<file path="src/rtl/cpu_types_pkg.sv">
// rtl/cpu_types_pkg.sv - shared CPU types: machine word, RAM handshake state, arbiter state
package cpu_types_pkg;

    typedef logic [31:0] word_t;

    // Handshake status reported by the RAM for the access currently strobed.
    typedef enum logic [1:0] {
        FREE   = 2'd0,
        BUSY   = 2'd1,
        ACCESS = 2'd2,
        ERROR  = 2'd3
    } ramstate_t;

    // Arbiter ownership of the RAM port.
    typedef enum logic [1:0] {
        IDLE   = 2'd0,
        IGRANT = 2'd1,
        DGRANT = 2'd2,
        ERR    = 2'd3
    } arb_state_t;

endpackage

</file>
<file path="src/rtl/ram_arbiter.sv">
// rtl/ram_arbiter.sv - single-port RAM arbiter between instruction fetch and data access
//
// Ports:
//   CLK, nRST                  clock (rising edge), asynchronous active-low reset
//   iREN, iaddr                instruction read request and address
//   iwait, iload               instruction stall (0 = iload valid) and read data
//   dREN, dWEN, daddr, dstore  data read/write request, address, write value
//   dwait, dload               data stall (0 = access completes) and read data
//   ramREN, ramWEN             registered RAM read/write strobes
//   ramaddr, ramstore          registered RAM address and write data
//   ramload, ramstate          RAM read data and handshake state
//   arb_err                    sticky error flag, cleared only by nRST
module ram_arbiter
    import cpu_types_pkg::*;
#(
    parameter int STARVE_LIMIT = 4,
    parameter int TIMEOUT      = 16
) (
    input  logic      CLK,
    input  logic      nRST,
    input  logic      iREN,
    input  word_t     iaddr,
    output logic      iwait,
    output word_t     iload,
    input  logic      dREN,
    input  logic      dWEN,
    input  word_t     daddr,
    input  word_t     dstore,
    output logic      dwait,
    output word_t     dload,
    output logic      ramREN,
    output logic      ramWEN,
    output word_t     ramaddr,
    output word_t     ramstore,
    input  word_t     ramload,
    input  ramstate_t ramstate,
    output logic      arb_err
);

    localparam int SW = $clog2(STARVE_LIMIT + 1);
    localparam int TW = $clog2(TIMEOUT);
    localparam logic [SW-1:0] STARVE_MAX = SW'(STARVE_LIMIT);
    localparam logic [TW-1:0] TMO_LAST   = TW'(TIMEOUT - 1);

    arb_state_t    state, state_n;
    logic [SW-1:0] starve_cnt, starve_n;
    logic [TW-1:0] tmo_cnt, tmo_n;
    logic          ren_n, wen_n, err_n;
    word_t         addr_n, store_n;

    logic dreq, icomplete, dcomplete, grant_req;

    assign dreq      = dREN | dWEN;
    // A grant only completes while its owner still requests; a dropped
    // request in the ACCESS cycle is treated as a flush, not a completion.
    assign icomplete = (state == IGRANT) && iREN && (ramstate == ACCESS);
    assign dcomplete = (state == DGRANT) && dreq && (ramstate == ACCESS);
    assign grant_req = (state == IGRANT) ? iREN : dreq;

    assign iwait = iREN & ~icomplete;
    assign dwait = dreq & ~dcomplete;
    assign iload = ramload;
    assign dload = ramload;

    always_comb begin
        state_n = state;
        tmo_n   = tmo_cnt;
        case (state)
            IDLE: begin
                tmo_n = '0;
                if (dreq && !(iREN && (starve_cnt == STARVE_MAX)))
                    state_n = DGRANT;
                else if (iREN)
                    state_n = IGRANT;
            end
            IGRANT, DGRANT: begin
                if (!grant_req)
                    state_n = IDLE;
                else if (ramstate == ACCESS)
                    state_n = IDLE;
                else if ((ramstate == ERROR) || (tmo_cnt == TMO_LAST))
                    state_n = ERR;
                else
                    tmo_n = tmo_cnt + 1'b1;
            end
            ERR:     state_n = ERR;
            default: state_n = IDLE;
        endcase
    end

    // Instruction side is starving only while it keeps asking.
    always_comb begin
        starve_n = starve_cnt;
        if (!iREN || icomplete)
            starve_n = '0;
        else if (dcomplete && (starve_cnt != STARVE_MAX))
            starve_n = starve_cnt + 1'b1;
    end

    // Strobes are registered from the next state so they line up with the
    // grant state itself; address/data pass through from the holder each cycle.
    always_comb begin
        ren_n   = 1'b0;
        wen_n   = 1'b0;
        addr_n  = ramaddr;
        store_n = ramstore;
        case (state_n)
            IGRANT: begin
                ren_n  = 1'b1;
                addr_n = iaddr;
            end
            DGRANT: begin
                wen_n   = dWEN;
                ren_n   = dREN & ~dWEN;
                addr_n  = daddr;
                store_n = dstore;
            end
            default: ;
        endcase
        err_n = (state_n == ERR);
    end

    always_ff @(posedge CLK or negedge nRST) begin
        if (!nRST) begin
            state      <= IDLE;
            starve_cnt <= '0;
            tmo_cnt    <= '0;
            ramREN     <= 1'b0;
            ramWEN     <= 1'b0;
            ramaddr    <= '0;
            ramstore   <= '0;
            arb_err    <= 1'b0;
        end else begin
            state      <= state_n;
            starve_cnt <= starve_n;
            tmo_cnt    <= tmo_n;
            ramREN     <= ren_n;
            ramWEN     <= wen_n;
            ramaddr    <= addr_n;
            ramstore   <= store_n;
            arb_err    <= err_n;
        end
    end

endmodule
</file>
<file path="config.mk">
export PLATFORM = asap7
export DESIGN_NAME = ram_arbiter
export DESIGN_NICKNAME = d
export VERILOG_FILES = /design/src/rtl/cpu_types_pkg.sv /design/src/rtl/ram_arbiter.sv
export SDC_FILE = /design/constraint.sdc
export NUM_CORES = 1
export LEC_CHECK = 0
export ABC_CLOCK_PERIOD_IN_PS = 810
export BUFFER_PORTS_ARGS = -buffer_cell BUFx4_ASAP7_75t_R
export CELL_PAD_IN_SITES_DETAIL_PLACEMENT = 1
export CELL_PAD_IN_SITES_GLOBAL_PLACEMENT = 1
export CORE_UTILIZATION = 36
export CORNER = TC
export DETAILED_ROUTE_END_ITERATION = 8
export PLACE_DENSITY_LB_ADDON = 0.1
export REMOVE_ABC_BUFFERS = 1
export SETUP_SLACK_MARGIN = 5.0
export SYNTH_ARGS = -nofsm -noshare
export SYNTH_HDL_FRONTEND = slang
export SYNTH_SLANG_ARGS = --single-unit
</file>
<file path="constraint.sdc">
# times in ps, capacitances in fF
create_clock -name CLK -period 810 [get_ports CLK]
set_input_delay 162 -clock CLK [delete_from_list [all_inputs] [get_ports CLK]]
set_output_delay 162 -clock CLK [all_outputs]
set_load 1 [all_outputs]
</file>
==> flow_summary.yaml, run 1 <==
status:
  run_status: "finished clean"
cts:
  cts_tree: "done"
  clock-root-buffer: "BUFx4"
  clock_path_buffers: 2
  clock_latency_ps: 63
  cts_setup_buffers: 0
  ctsResizeCount: 0
  hold_buffers: 0
  clkTransAtPathRegs_ps: 23
  clock_sinks: 76
  numCtsBuffers: 9
  h-tree-depth: 3
synth:
  synth_top_flop_cell: "DFFASRHQNx1"
  ys_async_sr_fraction: 1.00
  synth.cell_area_um2: 56.9
  yosysUniqueCellTypes: 31
  synthTopCellsByArea: "DFFASRHQNx1, AO222x2, BUFx2"
  synth_warnings: 1
  synth_area_leader_cell: "DFFASRHQNx1"
  yosys.area.top_type_share: 0.506
  synthCells: 397
  synth.ff_latch_count: 76
  ys_seq_area_frac: 0.506
  synth.avg_cell_area_um2: 0.143
min_path:
  hp-class: "flip-flop to flip-flop"
  min_from: "tmo_cnt[2]"
  holdPathStages: 1
  holdPathEnd: "tmo_cnt[2]"
placed_design:
  finalWeightedCongestion: 0.579
  dp_hpwl_um: 1240
  portBuffers: 171
  pre_cts_ws_ps: 301
floorplan:
  start_util: 0.366
  die_width_um: 14.6
  ioPinCount: 268
  die_y_um: 14.6
  core_um2: 156
  fp-row-count: 46
  die_area_um2: 212
final_layout:
  layout_commonest_cell: "BUFx4"
  area_growth_pct: 32.9
  final_nets: 708
  layout_common_cells: "BUFx4, DFFASRHQNx1, TIEHIx1, INVx1, AO21x1"
  diodes: 0
  drive_above_1_share: 0.476
global_route:
  grt_pass1_wl_um: 2360
  track_usage: 0.0917
  grt-ovfl-total: 0
  grt_max_degree: 77
  grt_pass1_vias: 4208
sta:
  fin_crit_sh: 0.579
  maxSlewHeadroom: 0.236
  tightestPinTransition_ps: 244
  rsz0062_at_grt: "false"
  setup_ws_ps: 341
  setup_tns_ps: 0
  finalSetupViolCount: 0
  hold_ws_ps: 67.4
  period_needed_ps: 469
  fmax_mhz: 2130
  fin_skew_ps: 3.90
  hold_viol: 0
  final-max-slew-violation-count: 0
power_and_ir_drop:
  ir_drop_mv: 2.21
  p_per_area_nw_per_um2: 8370
  total_power_uw: 634
  p_leak_nw: 53.6
critical_path:
  worst-r2r-setup-slack_ps: 371
  worstReg2RegEnd: "ramstore[13]"
  endpoint_kind: "output pin"
  arrival_ps: 307
  crit_fanout: 4
  critical_path_class: "primary input to output pin"
  required_ps: 648
  cp-start-kind: "primary input"
  r2r_start: "state[1]"
  ff2ff_path_depth: 6
route:
  avgRoutedWirePerCell_um: 2.45
  dr.pass1.iters: 4
  vias: 4315
  wirelength_um: 1640
  ant_nets: 0
  drcViolationCount: 0
  vias_per_cell: 6.44
  drt_iter0_markers: 108
flow_run:
  maxCapViolCount: 0
==> cells in the mapped netlist, types with 5 or more instances <==
| library cell | n |
|---|---|
| OR3x1 | 5 |
| BUFx2 | 71 |
| AO222x2 | 32 |
| OR2x2 | 6 |
| AO21x1 | 37 |
| INVx1 | 75 |
| AND3x1 | 5 |
| NAND2x1 | 7 |
| BUFx6f | 7 |
| DFFASRHQNx1 | 76 |
| NOR2x1 | 7 |
| AND2x2 | 36 |
==> cell type report <==
type / instances / area [um^2]
tie cells: 76 / 3.32
clock buffers: 14 / 1.65
flip-flops and latches: 76 / 28.8
repair buffers: 172 / 17.5
multi-input cells: 162 / 18.1
clock inverters: 2 / 0.175
fillers: 1071 / 79.9
inverters: 76 / 3.37
well taps: 92 / 2.68
==> registers in the layout, summed over array words and instances (netlist names) <==
| name | cells |
|---|---|
| ramWEN | 1 |
| tmo_cnt | 4 |
| ramstore | 32 |
| ramaddr | 32 |
| state | 2 |
| starve_cnt | 3 |
| ramREN | 1 |
| arb_err | 1 |
==> stage by stage <==
| stage | utilization | cell area [um^2] | cells |
|---|---|---|---|
| 2_1_floorplan | - | 53.6 | 390 |
| 3_3_place_gp | 0.475 | 73.9 | 654 |
| 3_5_place_dp | 0.475 | 73.9 | 654 |
| 4_1_cts | 0.486 | 75.7 | 670 |
| 5_1_grt | 0.486 | 75.7 | 670 |
| 6_report | 0.486 | 75.7 | 670 |
==> cells by family (layout without fill, tap and decap cells) <==
| logic type | after synthesis | after routing | share of synthesized area |
|---|---|---|---|
| other cells | 1 | 76 | 0.000768 |
| simple gates | 73 | 73 | 0.118 |
| buf+inv | 158 | 264 | 0.175 |
| flops | 76 | 76 | 0.506 |
| compound gates | 87 | 87 | 0.195 |
| xor+xnor | 2 | 2 | 0.00563 |
==> power breakdown <==
part | internal [mW] | leakage [nW] | total, mW | switching, mW
combinational | 0.201 | 38.7 | 0.356 | 0.155
sequential | 0.179 | 12.7 | 0.200 | 0.0206
clock | 0.0380 | 2.27 | 0.0771 | 0.0391
==> per-layer routing <==
layer,up-vias,track usage,part of all wire,routed length [um]
M4,180,0.0742,0.16,260
M5,59,0.0592,0.11,180
M7,-,0,0,0
M6,6,0.0400,0.045,74
M2,2253,0.179,0.33,547
M3,292,0.131,0.35,579
M1,1525,-,-,-
==> worst max-delay path: stages <==
cell,delay (ps)
BUFx4,21
INVx1,16
NOR2x1,24
AND3x1,30
NOR2x1,20
BUFx4,33
==> worst max path at each step <==
stage	slack, ps	endpoint	startpoint
after floorplan	319	ramaddr[0]	dWEN
after global placement	303	ramaddr[26]	dWEN
after detailed placement	301	ramaddr[16]	dWEN
after CTS	342	iwait	ramstate[1]
after global routing	336	iwait	ramstate[1]
final	341	iwait	ramstate[1]
Power figures use the tool's default switching activity.
==> run 2: changes to the inputs <==
ABC_CLOCK_PERIOD_IN_PS = 400   (was 810)
CORE_UTILIZATION = 30   (was 36)
clock period = 400 ps   (was 810 ps; I/O delays follow)
==> flow_summary.yaml, run 2 (synthesis gave the netlist of run 1 again) <==
status:
  run_status: "finished clean"
route:
  wl_m3_um: 607
  routed.top_layer: "M7"
  m2Wirelength_um: 601
  dr.pass1.iters: 4
  vias: 4345
  vias_per_cell: 6.36
  drt_iter0_markers: 93
  dr_wl_m4_um: 210
  wirelength_um: 1690
  ant_nets: 0
  drcViolationCount: 0
  avgRoutedWirePerCell_um: 2.47
placed_design:
  finalWeightedCongestion: 0.565
  dp_hpwl_um: 1300
  portBuffers: 171
critical_path:
  worstReg2RegEnd: "ramaddr[1]"
  cp_slowest_stage_delay_ps: 99
  critical_path_class: "flip-flop to flip-flop"
  path_cells: "NOR2x1 > AO21x1 > AO21x2 > AOI21x1 > BUFx6f > AO222x2"
  cpMaxStageDelayCell: "DFFASRHQNx1"
  cp-start-kind: "flip-flop"
  required_ps: 446
  ff2ff_path_depth: 6
  endpoint_kind: "flip-flop"
  crit_fanout: 65
  r2r_start: "state[0]"
  worst-r2r-setup-slack_ps: 28
  arrival_ps: 418
final_layout:
  layout_common_cells: "BUFx4, DFFASRHQNx1, TIEHIx1, INVx1, AO21x1"
  regArea_um2: 28.8
  fill_cells: 1145
  multi_input_comb_area_um2: 18.1
  reg.largest.list: "ramaddr (32), ramstore (32), tmo_cnt (4)"
  final_nets: 713
  area_growth_pct: 34.4
  fin_util: 0.413
  diodes: 0
  drive_above_1_share: 0.480
  layout_commonest_cell: "BUFx4"
cts:
  ctsResizeCount: 0
  cts_tree: "done"
  clkTransAtPathRegs_ps: 24
  hold_buffers: 0
  cts_setup_buffers: 0
  numCtsBuffers: 9
  clock_latency_ps: 64
  clock_sinks: 76
  h-tree-depth: 3
  clock_path_buffers: 2
  clock-root-buffer: "BUFx4"
floorplan:
  die_width_um: 15.8
  die_area_um2: 249
  fp-row-count: 50
  core_um2: 185
  die_y_um: 15.8
  ioPinCount: 268
  start_util: 0.307
global_route:
  grt_pass1_vias: 4357
  grt-ovfl-total: 0
  grt_pass1_wl_um: 2450
  track_usage: 0.0817
  grt_max_degree: 77
sta:
  rsz0062_at_grt: "false"
  tightestPinTransition_ps: 214
  finalSetupViolCount: 0
  fmax_mhz: 2690
  maxSlewHeadroom: 0.331
  period_needed_ps: 372
  final-max-slew-violation-count: 0
  fin_skew_ps: 4.11
  hold_viol: 0
  fin_crit_sh: 0.930
power_and_ir_drop:
  p_leak_nw: 54.6
  ir_drop_mv: 4.08
  total_power_mw: 1.31
  p_per_area_nw_per_um2: 17100
flow_run:
  maxCapViolCount: 0
min_path:
  hp-class: "primary input to async pin"
[run 2: worst max path at each step]
stage          slack (ps)  startpoint      endpoint
4_1_cts                39    state[0]  ramstore[13]
3_3_place_gp           42        dWEN   ramaddr[17]
2_1_floorplan         -36    state[1]    ramaddr[0]
3_5_place_dp           42        dWEN   ramaddr[23]
5_1_grt                21    state[0]    ramaddr[1]
6_report               28    state[0]    ramaddr[1]
[run 2: routing by layer]
metal  vias to the layer above  GRT usage
M6                          12     0.0358
M4                         201     0.0493
M7                           -          0
M1                        1535          -
M3                         292      0.124
M2                        2256      0.168
M5                          49     0.0497
[run 2: report_power, final]
group	total (mW)	switching, mW	internal, mW
logic	0.748	0.323	0.425
registers	0.401	0.0376	0.363
clock network	0.157	0.0803	0.0770
total	1.31	0.441	0.865
[run 2: cell type report]
type	count	area share
Clock inverter	2	0.00229
Inverter	76	0.0440
Tap cell	100	0.0381
Multi-Input combinational cell	162	0.237
Sequential cell	76	0.376
Clock buffer	14	0.0215
Timing Repair Buffer	177	0.237
Tie cell	76	0.0434
[run 2: through the flow]
| step | setup WS (ps) | hold WS [ps] | cell area (um^2) | TNS (ps) | cells |
|---|---|---|---|---|---|
| 6_report | 27.8 | 38.0 | 76.5 | 0 | 683 |
| 5_1_grt | 21.3 | 34.6 | 76.5 | 0 | 683 |
| 4_1_cts | 38.8 | 37.9 | 76.5 | 0 | 683 |
| 3_5_place_dp | 41.8 | 67.6 | 74.7 | 0 | 667 |
| 3_3_place_gp | 41.6 | 67.0 | 74.7 | 0 | 667 |
| 2_1_floorplan | -36.5 | 58.8 | 53.6 | -1847 | 390 |
[run 2: critical path: cells and delay by family (launching register included)]
kind	cells	cell delay, ps
AO/OA/AOI/OAI	4	139
flip-flops	1	99
AND/OR/NAND/NOR	1	47
buffers and inverters	1	32
==> run 3: changes to the inputs <==
CORE_MARGIN = 1.2   (was unset)
==> flow_summary.yaml, run 3 (synthesis gave the netlist of run 1 again) <==
status:
  run_status: "finished clean"
sta:
  setup_ws_ps: 35.1
  fin_skew_ps: 4.62
  hold_viol: 0
  maxSlewHeadroom: 0.385
  period_needed_ps: 365
  final-max-slew-violation-count: 0
  setup_tns_ps: 0
  fin_crit_sh: 0.912
  fmax_mhz: 2740
  tightestPinTransition_ps: 197
  finalSetupViolCount: 0
  rsz0062_at_grt: "false"
cts:
  ctsResizeCount: 0
  h-tree-depth: 3
  numCtsBuffers: 9
  cts_tree: "done"
  clock_sinks: 76
  clock_path_buffers: 2
  hold_buffers: 0
  cts_setup_buffers: 0
  clock_latency_ps: 64
  clkTransAtPathRegs_ps: 25
  clock-root-buffer: "BUFx4"
critical_path:
  cpMaxStageDelayCell: "DFFASRHQNx1"
  critical_path_class: "flip-flop to flip-flop"
  cp_slowest_stage_delay_ps: 104
  cp-start-kind: "flip-flop"
  ff2ff_path_depth: 7
  r2r_start: "state[1]"
  endpoint: "ramstore[13]"
  startpoint: "state[1]"
  worst-r2r-setup-slack_ps: 35
  crit_fanout: 33
  arrival_ps: 412
  worstReg2RegEnd: "ramstore[13]"
  endpoint_kind: "flip-flop"
  path_cells: "OA211x2 > OA31x2 > NOR2x2 > AO221x2 > BUFx6f > OR2x2 > OA21x2"
  required_ps: 447
route:
  drt_iter0_markers: 110
  vias: 4433
  wirelength_um: 1710
  drcViolationCount: 0
  ant_nets: 0
  avgRoutedWirePerCell_um: 2.50
  dr.pass1.iters: 2
  vias_per_cell: 6.48
min_path:
  min_from: "dstore[16]"
  hp-class: "primary input to flip-flop"
final_layout:
  drive_above_1_share: 0.481
  reg.largest.list: "ramaddr (32), ramstore (32), tmo_cnt (4)"
  layout_commonest_cell: "BUFx4"
  final_nets: 714
  layout_common_cells: "BUFx4, DFFASRHQNx1, TIEHIx1, INVx1, AO21x1"
  area_growth_pct: 35.1
  diodes: 0
flow_run:
  maxCapViolCount: 0
floorplan:
  start_util: 0.307
  core_um2: 185
  die_y_um: 16.2
  die_width_um: 16.2
  ioPinCount: 268
  fp-row-count: 50
  die_area_um2: 262
global_route:
  grt_max_degree: 77
  track_usage: 0.0778
  grt_pass1_wl_um: 2500
  grt-ovfl-total: 0
  grt_pass1_vias: 4369
power_and_ir_drop:
  p_per_area_nw_per_um2: 17300
  ir_drop_mv: 4.06
  total_power_mw: 1.33
  p_leak_nw: 55.2
placed_design:
  portBuffers: 171
  pre_cts_ws_ps: 45.2
  dp_hpwl_um: 1300
  finalWeightedCongestion: 0.540
-- run 3: cell types whose count changed in the layout (fill, tap and decap cells not counted) --
cell and change:
BUFx6f +1, INVx3 -1, BUFx10 +1, BUFx8 +1, BUFx2 -1
-- run 3: report_power, final --
| part | internal [mW] | switching, mW |
|---|---|---|
| clock | 0.0923 | 0.0808 |
| sequential | 0.363 | 0.0410 |
| combinational | 0.429 | 0.324 |
-- run 3: stage by stage --
| step | cells | instance area [um^2] | hold WS [ps] | util |
|---|---|---|---|---|
| 6_report | 684 | 76.9 | 40.9 | 0.415 |
| 5_1_grt | 684 | 76.9 | 34.3 | 0.415 |
| 4_1_cts | 684 | 76.9 | 37.1 | 0.415 |
| 3_5_place_dp | 668 | 74.9 | 68.4 | 0.404 |
| 3_3_place_gp | 668 | 74.9 | 67.5 | 0.404 |
| 2_1_floorplan | 390 | 53.6 | 58.8 | - |
-- run 3: critical path, delay by kind of cell (launching register included) --
family | cells | cell delay, ps
buf+inv | 1 | 27
simple gates | 2 | 48
compound gates | 4 | 156
flops | 1 | 104
-- run 3: worst min-delay path by stage --
| stage | slack (ps) | end | depth (start not counted) |
|---|---|---|---|
| global route | 34 | ramstore[12] | 2 |
| detailed placement | 68 | tmo_cnt[2] | 1 |
| global placement | 68 | tmo_cnt[2] | 1 |
| floorplan | 59 | arb_err | 0 |
| finish | 41 | ramstore[16] | 2 |
| CTS | 37 | ramstore[12] | 2 |
-- run 3: layer usage --
metal	global-route usage	part of all wire	routed length, um
M2	0.158	0.37	627
M3	0.116	0.35	598
M4	0.0462	0.12	206
M5	0.0511	0.12	198
M6	0.0380	0.048	82
M7	0	0	0
-- run 3: final cells by class --
class / instances / area (um^2)
multi-input combinational: 162 / 18.1
clock buffer: 15 / 1.95
timing repair buffer: 178 / 18.3
sequential: 76 / 28.8
inverter: 76 / 3.37
fill: 1166 / 108
tap: 100 / 2.92
clock inverter: 1 / 0.102
tie: 76 / 3.32
